$ cat src/rtl/output_port_arbiter.sv
// Round-robin allocator for one router output port: grants one input whose
// FIFO head is a header flit and holds the grant until that packet's tail pops.

`ifndef HEADER
`define HEADER 3'b001
`endif
`ifndef PAYLOAD
`define PAYLOAD 3'b010
`endif
`ifndef TAIL
`define TAIL 3'b100
`endif

module output_port_arbiter #(
    parameter int NUM_IN = 3,
    parameter int PTR_W  = 2
) (
    input  logic                  clk,
    input  logic                  rst,
    input  logic [NUM_IN-1:0]     req,
    input  logic [NUM_IN-1:0]     empty_in,
    input  logic [3*NUM_IN-1:0]   flit_type_in,
    input  logic                  out_ready,
    output logic [NUM_IN-1:0]     grant,
    output logic [NUM_IN-1:0]     rd_en,
    output logic                  valid_out,
    output logic                  busy
);

    typedef enum logic [1:0] {
        ST_IDLE    = 2'd0,
        ST_LOCKED  = 2'd1,
        ST_RELEASE = 2'd2
    } state_t;

    state_t              state_q, state_d;
    logic [NUM_IN-1:0]   grant_q, grant_d;
    logic                busy_q, busy_d;
    logic [PTR_W-1:0]    ptr_q, ptr_d;

    logic [NUM_IN-1:0]   eligible_s;
    logic [NUM_IN-1:0]   sel_oh_s;
    logic                found_s;
    logic [PTR_W-1:0]    g_idx_s;
    logic                xfer_s;
    logic                is_tail_s;

    // Per-input eligibility: requesting, non-empty, and a header at the head.
    always_comb begin
        eligible_s = '0;
        for (int i = 0; i < NUM_IN; i++) begin
            eligible_s[i] = req[i] & ~empty_in[i] & (flit_type_in[3*i +: 3] == `HEADER);
        end
    end

    // Round-robin scan starting just after the last served input.
    always_comb begin
        int idx;
        found_s  = 1'b0;
        sel_oh_s = '0;
        idx      = 0;
        for (int k = 1; k <= NUM_IN; k++) begin
            idx = int'(ptr_q) + k;
            if (idx >= NUM_IN) begin
                idx = idx - NUM_IN;
            end else begin
                idx = idx;
            end
            if (!found_s && eligible_s[idx]) begin
                found_s       = 1'b1;
                sel_oh_s[idx] = 1'b1;
            end else begin
                found_s = found_s;
            end
        end
    end

    // Granted index and head-flit decode of the owning input (grant is one-hot).
    always_comb begin
        g_idx_s   = '0;
        is_tail_s = 1'b0;
        for (int i = 0; i < NUM_IN; i++) begin
            if (grant_q[i]) begin
                g_idx_s   = PTR_W'(i);
                is_tail_s = (flit_type_in[3*i +: 3] == `TAIL);
            end else begin
                g_idx_s   = g_idx_s;
            end
        end
    end

    // A flit moves whenever the owner has data and downstream can take it.
    always_comb begin
        if (state_q == ST_LOCKED) begin
            xfer_s = (|(grant_q & ~empty_in)) & out_ready;
        end else begin
            xfer_s = 1'b0;
        end
    end

    assign rd_en     = grant_q & {NUM_IN{xfer_s}};
    assign valid_out = xfer_s;
    assign grant     = grant_q;
    assign busy      = busy_q;

    // Next-state logic; req is deliberately ignored outside IDLE.
    always_comb begin
        state_d = state_q;
        grant_d = grant_q;
        busy_d  = busy_q;
        ptr_d   = ptr_q;
        case (state_q)
            ST_IDLE: begin
                if (found_s) begin
                    grant_d = sel_oh_s;
                    busy_d  = 1'b1;
                    state_d = ST_LOCKED;
                end else begin
                    grant_d = '0;
                    busy_d  = 1'b0;
                end
            end
            ST_LOCKED: begin
                if (xfer_s && is_tail_s) begin
                    grant_d = '0;
                    busy_d  = 1'b0;
                    ptr_d   = g_idx_s;
                    state_d = ST_RELEASE;
                end else begin
                    state_d = ST_LOCKED;
                end
            end
            // Dead cycle while upstream route bits still reflect the old packet.
            ST_RELEASE: begin
                grant_d = '0;
                busy_d  = 1'b0;
                state_d = ST_IDLE;
            end
            default: begin
                grant_d = '0;
                busy_d  = 1'b0;
                state_d = ST_IDLE;
            end
        endcase
    end

    // State registers with synchronous reset; pointer resets so input 0 wins first.
    always_ff @(posedge clk) begin
        if (rst) begin
            state_q <= ST_IDLE;
            grant_q <= '0;
            busy_q  <= 1'b0;
            ptr_q   <= PTR_W'(NUM_IN - 1);
        end else begin
            state_q <= state_d;
            grant_q <= grant_d;
            busy_q  <= busy_d;
            ptr_q   <= ptr_d;
        end
    end

endmodule
$ cat config.mk
export PLATFORM = asap7
export DESIGN_NAME = output_port_arbiter
export DESIGN_NICKNAME = d
export VERILOG_FILES = /design/src/rtl/output_port_arbiter.sv
export SDC_FILE = /design/constraint.sdc
export NUM_CORES = 1
export LEC_CHECK = 0
export CAP_MARGIN = 0
export CORE_AREA = 2 2 6.1 6.3
export CORNER = BC
export DETAILED_ROUTE_END_ITERATION = 12
export DIE_AREA = 0 0 8.1 8.3
export DONT_BUFFER_PORTS = 1
export HOLD_SLACK_MARGIN = 6.0
export PLACE_DENSITY = 0.71
export SYNTH_ARGS = -nofsm -noshare
export SYNTH_HDL_FRONTEND = slang
export SYNTH_SLANG_ARGS = --single-unit
export TNS_END_PERCENT = 100
$ cat constraint.sdc
# times in ps, capacitances in fF
create_clock -name clk -period 190 [get_ports clk]
set_input_delay 19 -clock clk [delete_from_list [all_inputs] [get_ports clk]]
set_output_delay 19 -clock clk [all_outputs]
set_load 3 [all_outputs]
Word-level counts from Yosys, hierarchy flattened. Index checks and enable logic that the tools add are counted.

Logic and storage cells: 93. Bits of input ports: 18. Output and inout port bits: 8. Register bits: 8.

Order comparisons: 9. Bitwise logic cells: 15. Reduce and logical (&&, ||, !) cells: 11. $add $sub $neg: 6. Muxes and demuxes: 39. Equality and inequality tests: 9.

Operator list (count): greater-or-equal comparator 32 x 1 -> 1 bit, second input constant (3); less-than comparator 32 x 4 -> 1 bit, second input constant (3); 2-to-1 mux 32 bit (3); 2-to-1 mux 1 bit (19); 2-to-1 mux 3 bit (5); subtractor 3 x 2 -> 4 bit, second input constant (3); equality test 3 x 1 -> 1 bit, second input constant (3); equality test 3 bit, second input constant (3); greater-or-equal comparator 3 x 2 -> 1 bit, second input constant (3); AND 1 bit (7); adder 2 x 2 -> 3 bit, second input constant (2); AND 3 bit (2); binary-select mux 1 bit (select 2 bit) (3); demux 1 bit (select 2 bit) (3); logical AND 1 bit (6); 2-to-1 mux 2 bit (3); OR 3 bit (2); one-hot mux 3 bit (2 select lines) (1); one-hot mux 2 bit (2 select lines) (1); adder 2 x 1 -> 3 bit, second input constant (1); inverter 1 bit (3); inverter 3 bit (1); OR reduction 3 bit (1); equality test 2 x 1 -> 1 bit, second input constant (1); other kinds (6) (7).

Logic depth before layout (Yosys ltp). Gate-level depths: netlist of run 1.

Word-level depth: 15. Gate-level depth with buffers: 6. Depth with buffers taken out: 5.

Least setup slack after synthesis of run 1. Ideal clock, no wire load.

Kind: reg2reg. Start point: register grant_q[1], in the netlist grant[1]. End point: register grant_q[1], in the netlist grant[1]. Required time: 174.9 ps. Path slack: 10.3 ps. Clock period less this slack: 179.7 ps. Library setup time: 15.1 ps. Cell stages (with the launch flop): 7. Arrival: 164.6 ps. Buffers on the path: 1. Cell sequence: DFFHQNx1 -> OA222x2 -> OR3x1 -> BUFx6f -> AO31x2 -> AND3x1 -> AO22x2.

Word-level cells in the longest chain between the ends: 6. Elaborated cells on any way between the ends: 8.

RTL lines: start: declaration (RTL line 37) `logic [NUM_IN-1:0] grant_q, grant_d;`; start signal: assignment (RTL line 156) `grant_q <= grant_d;`; AND 3 bit (RTL line 95) `xfer_s = (|(grant_q & ~empty_in)) & out_ready;`; OR reduction 3 bit (RTL line 95); AND 1 bit (RTL line 95); 2-to-1 mux 1 bit (RTL line 94) `if (state_q == ST_LOCKED) begin`; logical AND 1 bit (*) (RTL line 124) `if (xfer_s && is_tail_s) begin`; inequality test 2 x 1 -> 1 bit (no line) (*).

Every way passes the cells marked *; elsewhere a longest branch is shown, timed or not. A chain may end at the register's enable or synchronous reset.

Worst setup path in the final report of run 1.
Start point: register grant_q[2], in the netlist grant[2]. End point: output port valid_out.

Word-level cells in the longest chain between the ends: 4.

RTL lines: AND 3 bit (RTL line 95); OR reduction 3 bit (RTL line 95); AND 1 bit (RTL line 95); 2-to-1 mux 1 bit (RTL line 94); end: declaration (RTL line 26) `output logic valid_out,`.

No other way between the ends.

==> results of run 1 <==
[sequential cells by signal (all words and copies together) (netlist names)]
name	count
state_q	2
ptr_q	2
busy	1
grant	3
[per-layer routing]
metal,vias to the layer above,GRT usage (%),wire [um]
M4,23,1.26,17
M3,48,5.90,75
M1,248,-,-
M5,0,3.17,31
M6,0,0,0
M7,-,0,0
M2,310,6.48,66
[cell usage after synthesis, types with 2 or more instances]
| library cell | n |
|---|---|
| OR3x1 | 2 |
| AND4x1 | 2 |
| AND5x1 | 2 |
| NOR2x1 | 9 |
| AND3x1 | 3 |
| BUFx2 | 2 |
| DFFHQNx1 | 8 |
| OA21x2 | 2 |
| OR5x1 | 2 |
| INVx1 | 14 |
| OA211x2 | 3 |
| NAND2x1 | 4 |
[power by group]
part	internal [uW]	leakage, uW	switching (uW)
Sequential	65.0	0.00128	1.03
Clock	21.1	0.000130	21.2
Combinational	5.13	0.00415	5.98
Total	91.3	0.00556	28.2
[stage by stage]
stage	hold slack (ps)	setup WS (ps)
after floorplan	15.4	10.3
after global placement	16.6	28.4
after detailed placement	16.1	27.0
after CTS	10.8	6.93
after global routing	10.5	1.15
final	11.3	7.44
[worst max path at each step]
stage / to / slack (ps) / depth (start not counted)
global placement: grant[1] / 28 / 6
floorplan: grant[1] / 10 / 6
detailed placement: grant[1] / 27 / 6
global route: valid_out / 1 / 5
CTS: valid_out / 7 / 5
finish: valid_out / 7 / 5
[layout make-up]
type | count | area (sq um) | share of cell area, %
Timing Repair Buffer | 8 | 0.671 | 7.34
Clock buffer | 3 | 0.219 | 2.39
Tap cell | 30 | 0.875 | 9.57
Inverter | 14 | 0.612 | 6.70
Sequential cell | 8 | 2.33 | 25.5
Multi-Input combinational cell | 41 | 4.43 | 48.5
[cells by family (layout without fill, tap and decap cells)]
logic type	count (synthesis)	in the layout	share of synthesized area, %
flops	8	8	30.4
compound gates	14	14	24.0
simple gates	27	27	33.8
buf+inv	17	25	11.8
[layout by cell type, fill, tap and decap left out, drive strengths merged]
master | synthesis | routed
OAI21 | 1 | 1
OA222 | 1 | 1
AOI21 | 1 | 1
AND5 | 2 | 2
AO21 | 1 | 1
AO32 | 1 | 1
AND2 | 1 | 1
AO221 | 1 | 1
OR3 | 2 | 2
AO22 | 2 | 2
OA211 | 3 | 3
OR5 | 2 | 2
AO31 | 1 | 1
AND4 | 2 | 2
BUF | 3 | 11
INV | 14 | 14
DFFHQN | 8 | 8
OA21 | 2 | 2
NOR2 | 9 | 9
OR4 | 1 | 1
NAND2 | 4 | 4
AND3 | 3 | 3
NAND3 | 1 | 1
==> qor.csv, run 1 <==
metric;value;unit
overflow;0;
place_area;8.78;sq um
grt_max_degree;8;
design_area;9.14;sq um
min_path_type;in2reg;
vias;629;
gp_congestion;0.506;
drv_cap;0;
leakage;0.00556;uW
ant_nets;0;
setup.worst_path.start;grant[2];
clock-sinks;8;
fin_nets;94;
hold_end;ptr_q[1];
diodes;0;
clk_path_buf_depth;2;
r2r-start;grant[2];
relSlewSlack;85.0;%
yosysWarnings;1;
dieArea;67.2;sq um
cp.required;171;ps
drc_errors;0;
fin_cells;104;
grt_usage;3.38;%
critPathKind;reg2out;
hold_depth;2;
fillers;97;
crit_arrival;164;ps
coreArea;16.2;sq um
grt_pass1_wl;290;um
drtPass1Iterations;2;
fp-row-count;15;
ys_seq_area_share;30.4;%
io_pins;26;
die_y;8.30;um
power;119;uW
syn_inst;66;
grt_pass1_vias;627;
htreeDepth;1;
post_drt_wl_per_cell;1.84;um
reg2regPathDepth;6;
synth_top_area_share;30.4;%
syn-cell-area;7.67;sq um
clockRootBuffer;BUFx2;
start_util;47.4;%
drt_iter0_drc;25;
port_buffers;0;
cp_common_cell;BUFx3;
critPathBufInv;3;
postCtsHoldBufs;2;
cts_buffers;3;
setup_viol;0;
critPathLaunchType;register;
yosysTopAreaCell;DFFHQNx1;
vias_per_cell;6.05;
cp_cell_sequence;OA222x2 -> OR3x1 -> BUFx3 -> INVx1 -> BUFx3;
peakVddDrop;3310;uV
dp_cells;99;
min_from;rst;
worstMarginPinSlew;48.0;ps
syn2layout_area_growth;19.2;%
report.final.hold_viol_count;0;
syn-num-nets;84;
slowest_delay;40;ps
ys_ff_latch;8;
dp_hpwl;167;um
postCtsSetupBuffers;0;
die_width;8.10;um
synthArstFlopShare;0;%
insertion_delay;28;ps
rsz0062_at_grt;no;
cts_resized;0;
syn_area_per_cell;0.116;sq um
maxSlewViolCount;0;
fin_skew;1.48;ps
synth_ff_type;DFFHQNx1;
cts_tree;built;
cpMaxStageDelayCell;DFFHQNx1;
finalWirelength;191;um
path_clk_slew;11;ps
status;completed;
fin_util;56.5;%
synth_area_leaders;DFFHQNx1 (30%), NOR2x1 (10%), INVx1 (8.0%), NAND2x1 (4.6%), OA211x2 (4.6%);
fmax;5.48;GHz
crit_family;buffers and inverters;
crit_fanout;5;
drive_gt1_share;28.4;%
finalCritPeriodShare;96.1;%
yosysUniqueCellTypes;25;
reg2reg_to;grant[1];
period_needed;183;ps
cp-end-kind;output port;
p_per_area;13100;nW/um^2
r2r_slack;28;ps
fin_setup_tns;0;ps
Power figures use the tool's default switching activity.
==> run 2, diff against run 1 <==
Settings changed: SETUP_SLACK_MARGIN set to 10.0.
==> qor.csv, run 2 (synthesis results as in run 1) <==
metric;value;unit;change
report.final.hold_viol_count;0;;unchanged
critPathKind;reg2out;;
clock-sinks;8;;unchanged
worstMarginPinSlew;48.2;ps;+0.143 ps
use_m2;6.38;%;-0.10 points
coreArea;16.2;sq um;unchanged
period_needed;173;ps;-9.26 ps
finalCritPeriodShare;91.2;%;-4.9 points
m2Wirelength;71;um;+7.6%
dp_cells;99;;unchanged
dieArea;67.2;sq um;unchanged
rsz0062_at_grt;no;;
leakage;0.00604;uW;+8.7%
vias;652;;+3.7%
grt_pass1_wl;288;um;-0.69%
syn2layout_area_growth;22.8;%;
peakVddDrop;3330;uV;+0.64%
cp_cell_sequence;OA222x2 -> OR3x1 -> BUFx3 -> INVx2 -> BUFx3;;
critPathLaunchType;register;;
maxSlewViolCount;0;;unchanged
htreeDepth;1;;unchanged
fillers;96;;-1.0%
fin_cells;107;;+2.9%
mostFrequentLayoutCells;INVx1 (13), NOR2x1 (9), BUFx3 (9), DFFHQNx1 (8), BUFx2 (5);;
start_util;47.4;%;unchanged
grt_pass1_vias;630;;+0.48%
use_m4;1.26;%;unchanged
cts_tree;built;;
crit_arrival;154;ps;-9 ps
grt_busiest_layer;M2;;
port_buffers;0;;unchanged
crit_fanout;5;;unchanged
wl_m3;82;um;+9.3%
largest_register_ffs;3;;unchanged
clk_path_buf_depth;2;;unchanged
drtPass1Iterations;2;;unchanged
fin_skew;1.50;ps;+0.0149 ps
critPathBufInv;3;;unchanged
fin_nets;97;;+3.2%
setup_viol;0;;unchanged
io_pins;26;;unchanged
gp_congestion;0.506;;unchanged
dp_hpwl;167;um;unchanged
fp-row-count;15;;unchanged
drc_errors;0;;unchanged
vias_per_cell;6.09;;+0.75%
crit_family;buffers and inverters;;
cp_common_cell;BUFx3;;
cp-end-kind;output port;;
p_per_area;12700;nW/um^2;-2.9%
post_drt_wl_per_cell;1.86;um;+1.3%
grt_usage;3.37;%;-0.010 points
die_width;8.10;um;unchanged
clockRootBuffer;BUFx2;;
ant_nets;0;;unchanged
insertion_delay;28;ps;about the same
drive_gt1_share;32.5;%;+4.1 points
cpMaxStageDelayCell;DFFHQNx1;;
cts_buffers;3;;unchanged
power;120;uW;about the same
dr_wl_m4;14;um;-18%
overflow;0;;unchanged
fmax;5.77;GHz;+5.3%
drv_cap;0;;unchanged
cp.required;171;ps;about the same
diodes;0;;unchanged
finalWirelength;199;um;+4.2%
gr-usage-m3;5.94;%;+0.046 points
slowest_delay;37;ps;-3 ps
layout_commonest_cell;INVx1;;
status;completed;;
min_path_type;in2reg;;
relSlewSlack;85.0;%;about the same
grt_max_degree;8;;unchanged
fin_setup_tns;0;ps;unchanged
path_clk_slew;11;ps;about the same
drt_iter0_drc;19;;-24%
die_y;8.30;um;unchanged
run 2: through the flow:
step	instance area (sq um)	worst slack (ps)	hold WS, ps	utilization [%]
2_1_floorplan	7.67	10.3	15.4	-
3_3_place_gp	8.78	28.4	16.6	54.2
3_5_place_dp	8.78	27.0	16.1	54.2
4_1_cts	9.23	11.6	10.8	57.0
5_1_grt	9.42	12.4	10.5	58.2
6_report	9.42	16.7	11.4	58.2
run 2: path summary, 6_finish.rpt:
kind | start | endpoint | slack, ps | cells after the start
max | grant[2] | valid_out | 17 | 5
min | rst | ptr_q[1] | 11 | 2
max reg2reg | grant[2] | grant[1] | 19 | 7
min reg2reg | busy | busy | 53 | 2
run 2: routing by layer:
layer / part of all wire (%) / up-vias
M3: 41 / 40
M4: 7.0 / 21
M6: 0 / 0
M2: 36 / 337
M7: 0 / -
M5: 16 / 0
M1: - / 254
run 2: power by group:
| group | internal, uW | leakage [uW] | total, uW | switching, uW |
|---|---|---|---|---|
| combinational | 5.26 | 0.00463 | 11.3 | 6.07 |
| clock | 21.1 | 0.000130 | 42.2 | 21.1 |
| sequential | 65.0 | 0.00128 | 66.0 | 1.01 |
| total | 91.4 | 0.00604 | 120 | 28.2 |
run 2: layout make-up:
type	instances	area [sq um]	share of cell area [%]
Multi-Input combinational cell	41	4.43	47.1
Sequential cell	8	2.33	24.8
Timing Repair Buffer	11	0.933	9.91
Tap cell	30	0.875	9.29
Inverter	14	0.627	6.66
Clock buffer	3	0.219	2.32
run 2: repair_timing:
item                                    4_1_cts  5_1_grt
cloned                                        0        0
hold buffers                                  2        0
pin swaps                                     0        1
endpoints found under the hold margin         3        0
endpoints found under the setup margin        1        1
setup buffers                                 1        2
gates resized for setup                       0        1
==> run 3, diff against run 2 <==
Settings changed: ABC_AREA set to 1, CORE_AREA 2 2 6.1 6.3 to not set, CORE_MARGIN set to 2, CORE_UTILIZATION set to 57, DIE_AREA 0 0 8.1 8.3 to not set, PLACE_DENSITY 0.71 to 0.82.
==> qor.csv, run 3 <==
metric;value;unit;change
fin_skew;1.39;ps;-0.112 ps
path_clk_slew;12;ps;about the same
wl_m3;116;um;+41%
cts_buffers;3;;unchanged
worstMarginPinSlew;61.9;ps;+13.7 ps
report.final.hold_viol_count;0;;unchanged
dr_wl_m4;46;um;+230%
cp.required;171;ps;about the same
layout_commonest_cell;INVx1;;
min_path_type;in2reg;;
ant_nets;0;;unchanged
status;completed;;
power;135;uW;+13%
leakage;0.0104;uW;+72%
syn2layout_area_growth;19.8;%;
mostFrequentLayoutCells;INVx1 (23), NOR2x1 (15), NAND2x1 (13), OAI21x1 (10), BUFx3 (9);;
cts_tree;built;;
critPathKind;reg2out;;
maxSlewViolCount;0;;unchanged
syn_area_per_cell;0.109;sq um;-6.0%
reg2regPathDepth;8;;+1
rsz0062_at_grt;yes;;
die_y;8.77;um;+5.7%
gp_congestion;0.525;;+3.7%
min_from;rst;;
highest_layer;M5;;
largest_register_ffs;3;;unchanged
syn-num-nets;137;;+63%
setup_viol;0;;unchanged
drtPass1Iterations;2;;unchanged
syn_inst;119;;+80%
syn-cell-area;13.0;sq um;+69%
finalCritPeriodShare;99.4;%;+8.2 points
finalWirelength;269;um;+35%
yosysTopAreaCell;DFFHQNx1;;
cp-end-kind;output port;;
io_pins;26;;unchanged
drv_cap;0;;unchanged
design_area;15.6;sq um;+65%
timing.hold.ws;15.0;ps;+3.58 ps
p_per_area;8680;nW/um^2;-32%
die_width;8.77;um;+8.3%
period_needed;189;ps;+15.5 ps
place_area;14.0;sq um;+59%
relSlewSlack;80.7;%;-4.3 points
hold_depth;3;;+1
yosysUniqueCellTypes;29;;+16%
synth_top_area_share;18.0;%;-12 points
port_buffers;0;;unchanged
dieArea;77.0;sq um;+14%
dp_hpwl;229;um;+38%
critPathLaunchType;register;;
yosys-top-cells-count;INVx1 (23), NOR2x1 (15), NAND2x1 (13);;
clock-sinks;8;;unchanged
grt_pass1_wl;436;um;+51%
grt_pass1_vias;961;;+53%
fp-row-count;17;;+2
clk_path_buf_depth;2;;unchanged
drt_iter0_drc;20;;+1
diodes;0;;unchanged
fin_nets;153;;+58%
vias;958;;+47%
synth_area_leaders;DFFHQNx1 (18%), NOR2x1 (10%), OAI21x1 (9.0%), NAND2x1 (8.8%), INVx1 (7.7%);;
vias_per_cell;5.74;;-5.9%
crit_fanout;7;;+2
drc_errors;0;;unchanged
overflow;0;;unchanged
post_drt_wl_per_cell;1.61;um;-13%
synth_ff_type;DFFHQNx1;;
r2r-start;grant[0];;
coreArea;21.6;sq um;+33%
ys_seq_area_share;18.0;%;-12 points
grt_max_degree;8;;unchanged
start_util;60.2;%;+13 points
m2Wirelength;94;um;+32%
insertion_delay;29;ps;about the same
setup.worst_path.start;grant[0];;
fin_util;72.1;%;+14 points
fmax;5.30;GHz;-8.2%
peakVddDrop;3470;uV;+4.1%
clockRootBuffer;BUFx2;;
ys_ff_latch;8;;unchanged
synth.most_common_cell;INVx1;;
yosysWarnings;1;;unchanged
synthArstFlopShare;0;%;unchanged
htreeDepth;1;;unchanged
drive_gt1_share;31.6;%;-0.89 points
grt_usage;4.39;%;+1.0 points
crit_arrival;170;ps;+16 ps
==> run 3: cell count changes in the layout (fill, tap and decap cells not counted), moves of 3 or more <==
cell,change
INVx4,+3
DFFHQNx1,-3
NAND3x1,+3
DFFHQNx2,+3
NAND2x1,+9
NOR3x2,+3
NOR3x1,+3
INVx1,+10
NOR2x1,+6
OAI21x1,+9
AOI21x1,+6
==> run 3: critical path, cell delays in order, from the launching register on <==
cell and delay (ps):
DFFHQNx2 53, INVx8 9, AO22x2 22, OAI21x1 30, NOR2x1 25
==> run 3: final cells by class <==
class / count / area [sq um]
clock buffers: 3 / 0.219
repair buffers: 13 / 1.22
multi-input cells: 76 / 8.91
fillers: 118 / 6.01
flip-flops and latches: 8 / 2.38
well taps: 34 / 0.991
inverters: 33 / 1.84
==> run 3: worst paths after layout <==
kind | to | slack [ps]
worst min register to register | state_q[0] | 50
worst max-delay path | rd_en[0] | 1
worst min-delay path | grant[1] | 15
worst max register to register | grant[1] | 6
==> run 3: report_power, final <==
| part | total [uW] | internal, uW | switching, uW | leakage, uW |
|---|---|---|---|---|
| clock network | 44.7 | 21.2 | 23.5 | 0.000130 |
| registers | 65.9 | 65.1 | 0.796 | 0.00139 |
| logic | 24.5 | 8.16 | 16.3 | 0.00885 |
| total | 135 | 94.4 | 40.6 | 0.0104 |
==> run 3: cells by family after synthesis <==
family,Yosys count,synth area share (%)
AOI/OAI and AO/OA,21,19.3
and+or+nand+nor,54,45.9
xor gates and xnor gates,1,1.35
buffers and inverters,35,15.5
DFF,8,18.0
==> run 3: routing by layer <==
metal,GRT usage (%),vias up
M4,3.22,15
M3,8.19,68
M2,8.40,477
M5,1.77,0
M6,0,0
M7,0,-
M1,-,398
==> run 3: what timing repair did <==
| item | 4_1_cts | 5_1_grt |
|---|---|---|
| pin swaps | 1 | 9 |
| resized for setup | 1 | 7 |
| hold buffers | 2 | 0 |
| setup endpoints to repair | 6 | 12 |
| endpoints found under the hold margin | 7 | 0 |
| setup buffers | 3 | 6 |
==> run 3: metrics by stage <==
step | setup TNS [ps] | cells | setup slack, ps
floorplan | 0 | 119 | 14.4
global placement | 0 | 153 | 7.94
detailed placement | 0 | 153 | 5.01
CTS | 0 | 161 | 0.771
global route | -8.50 | 167 | -2.90
finish | 0 | 167 | 1.16
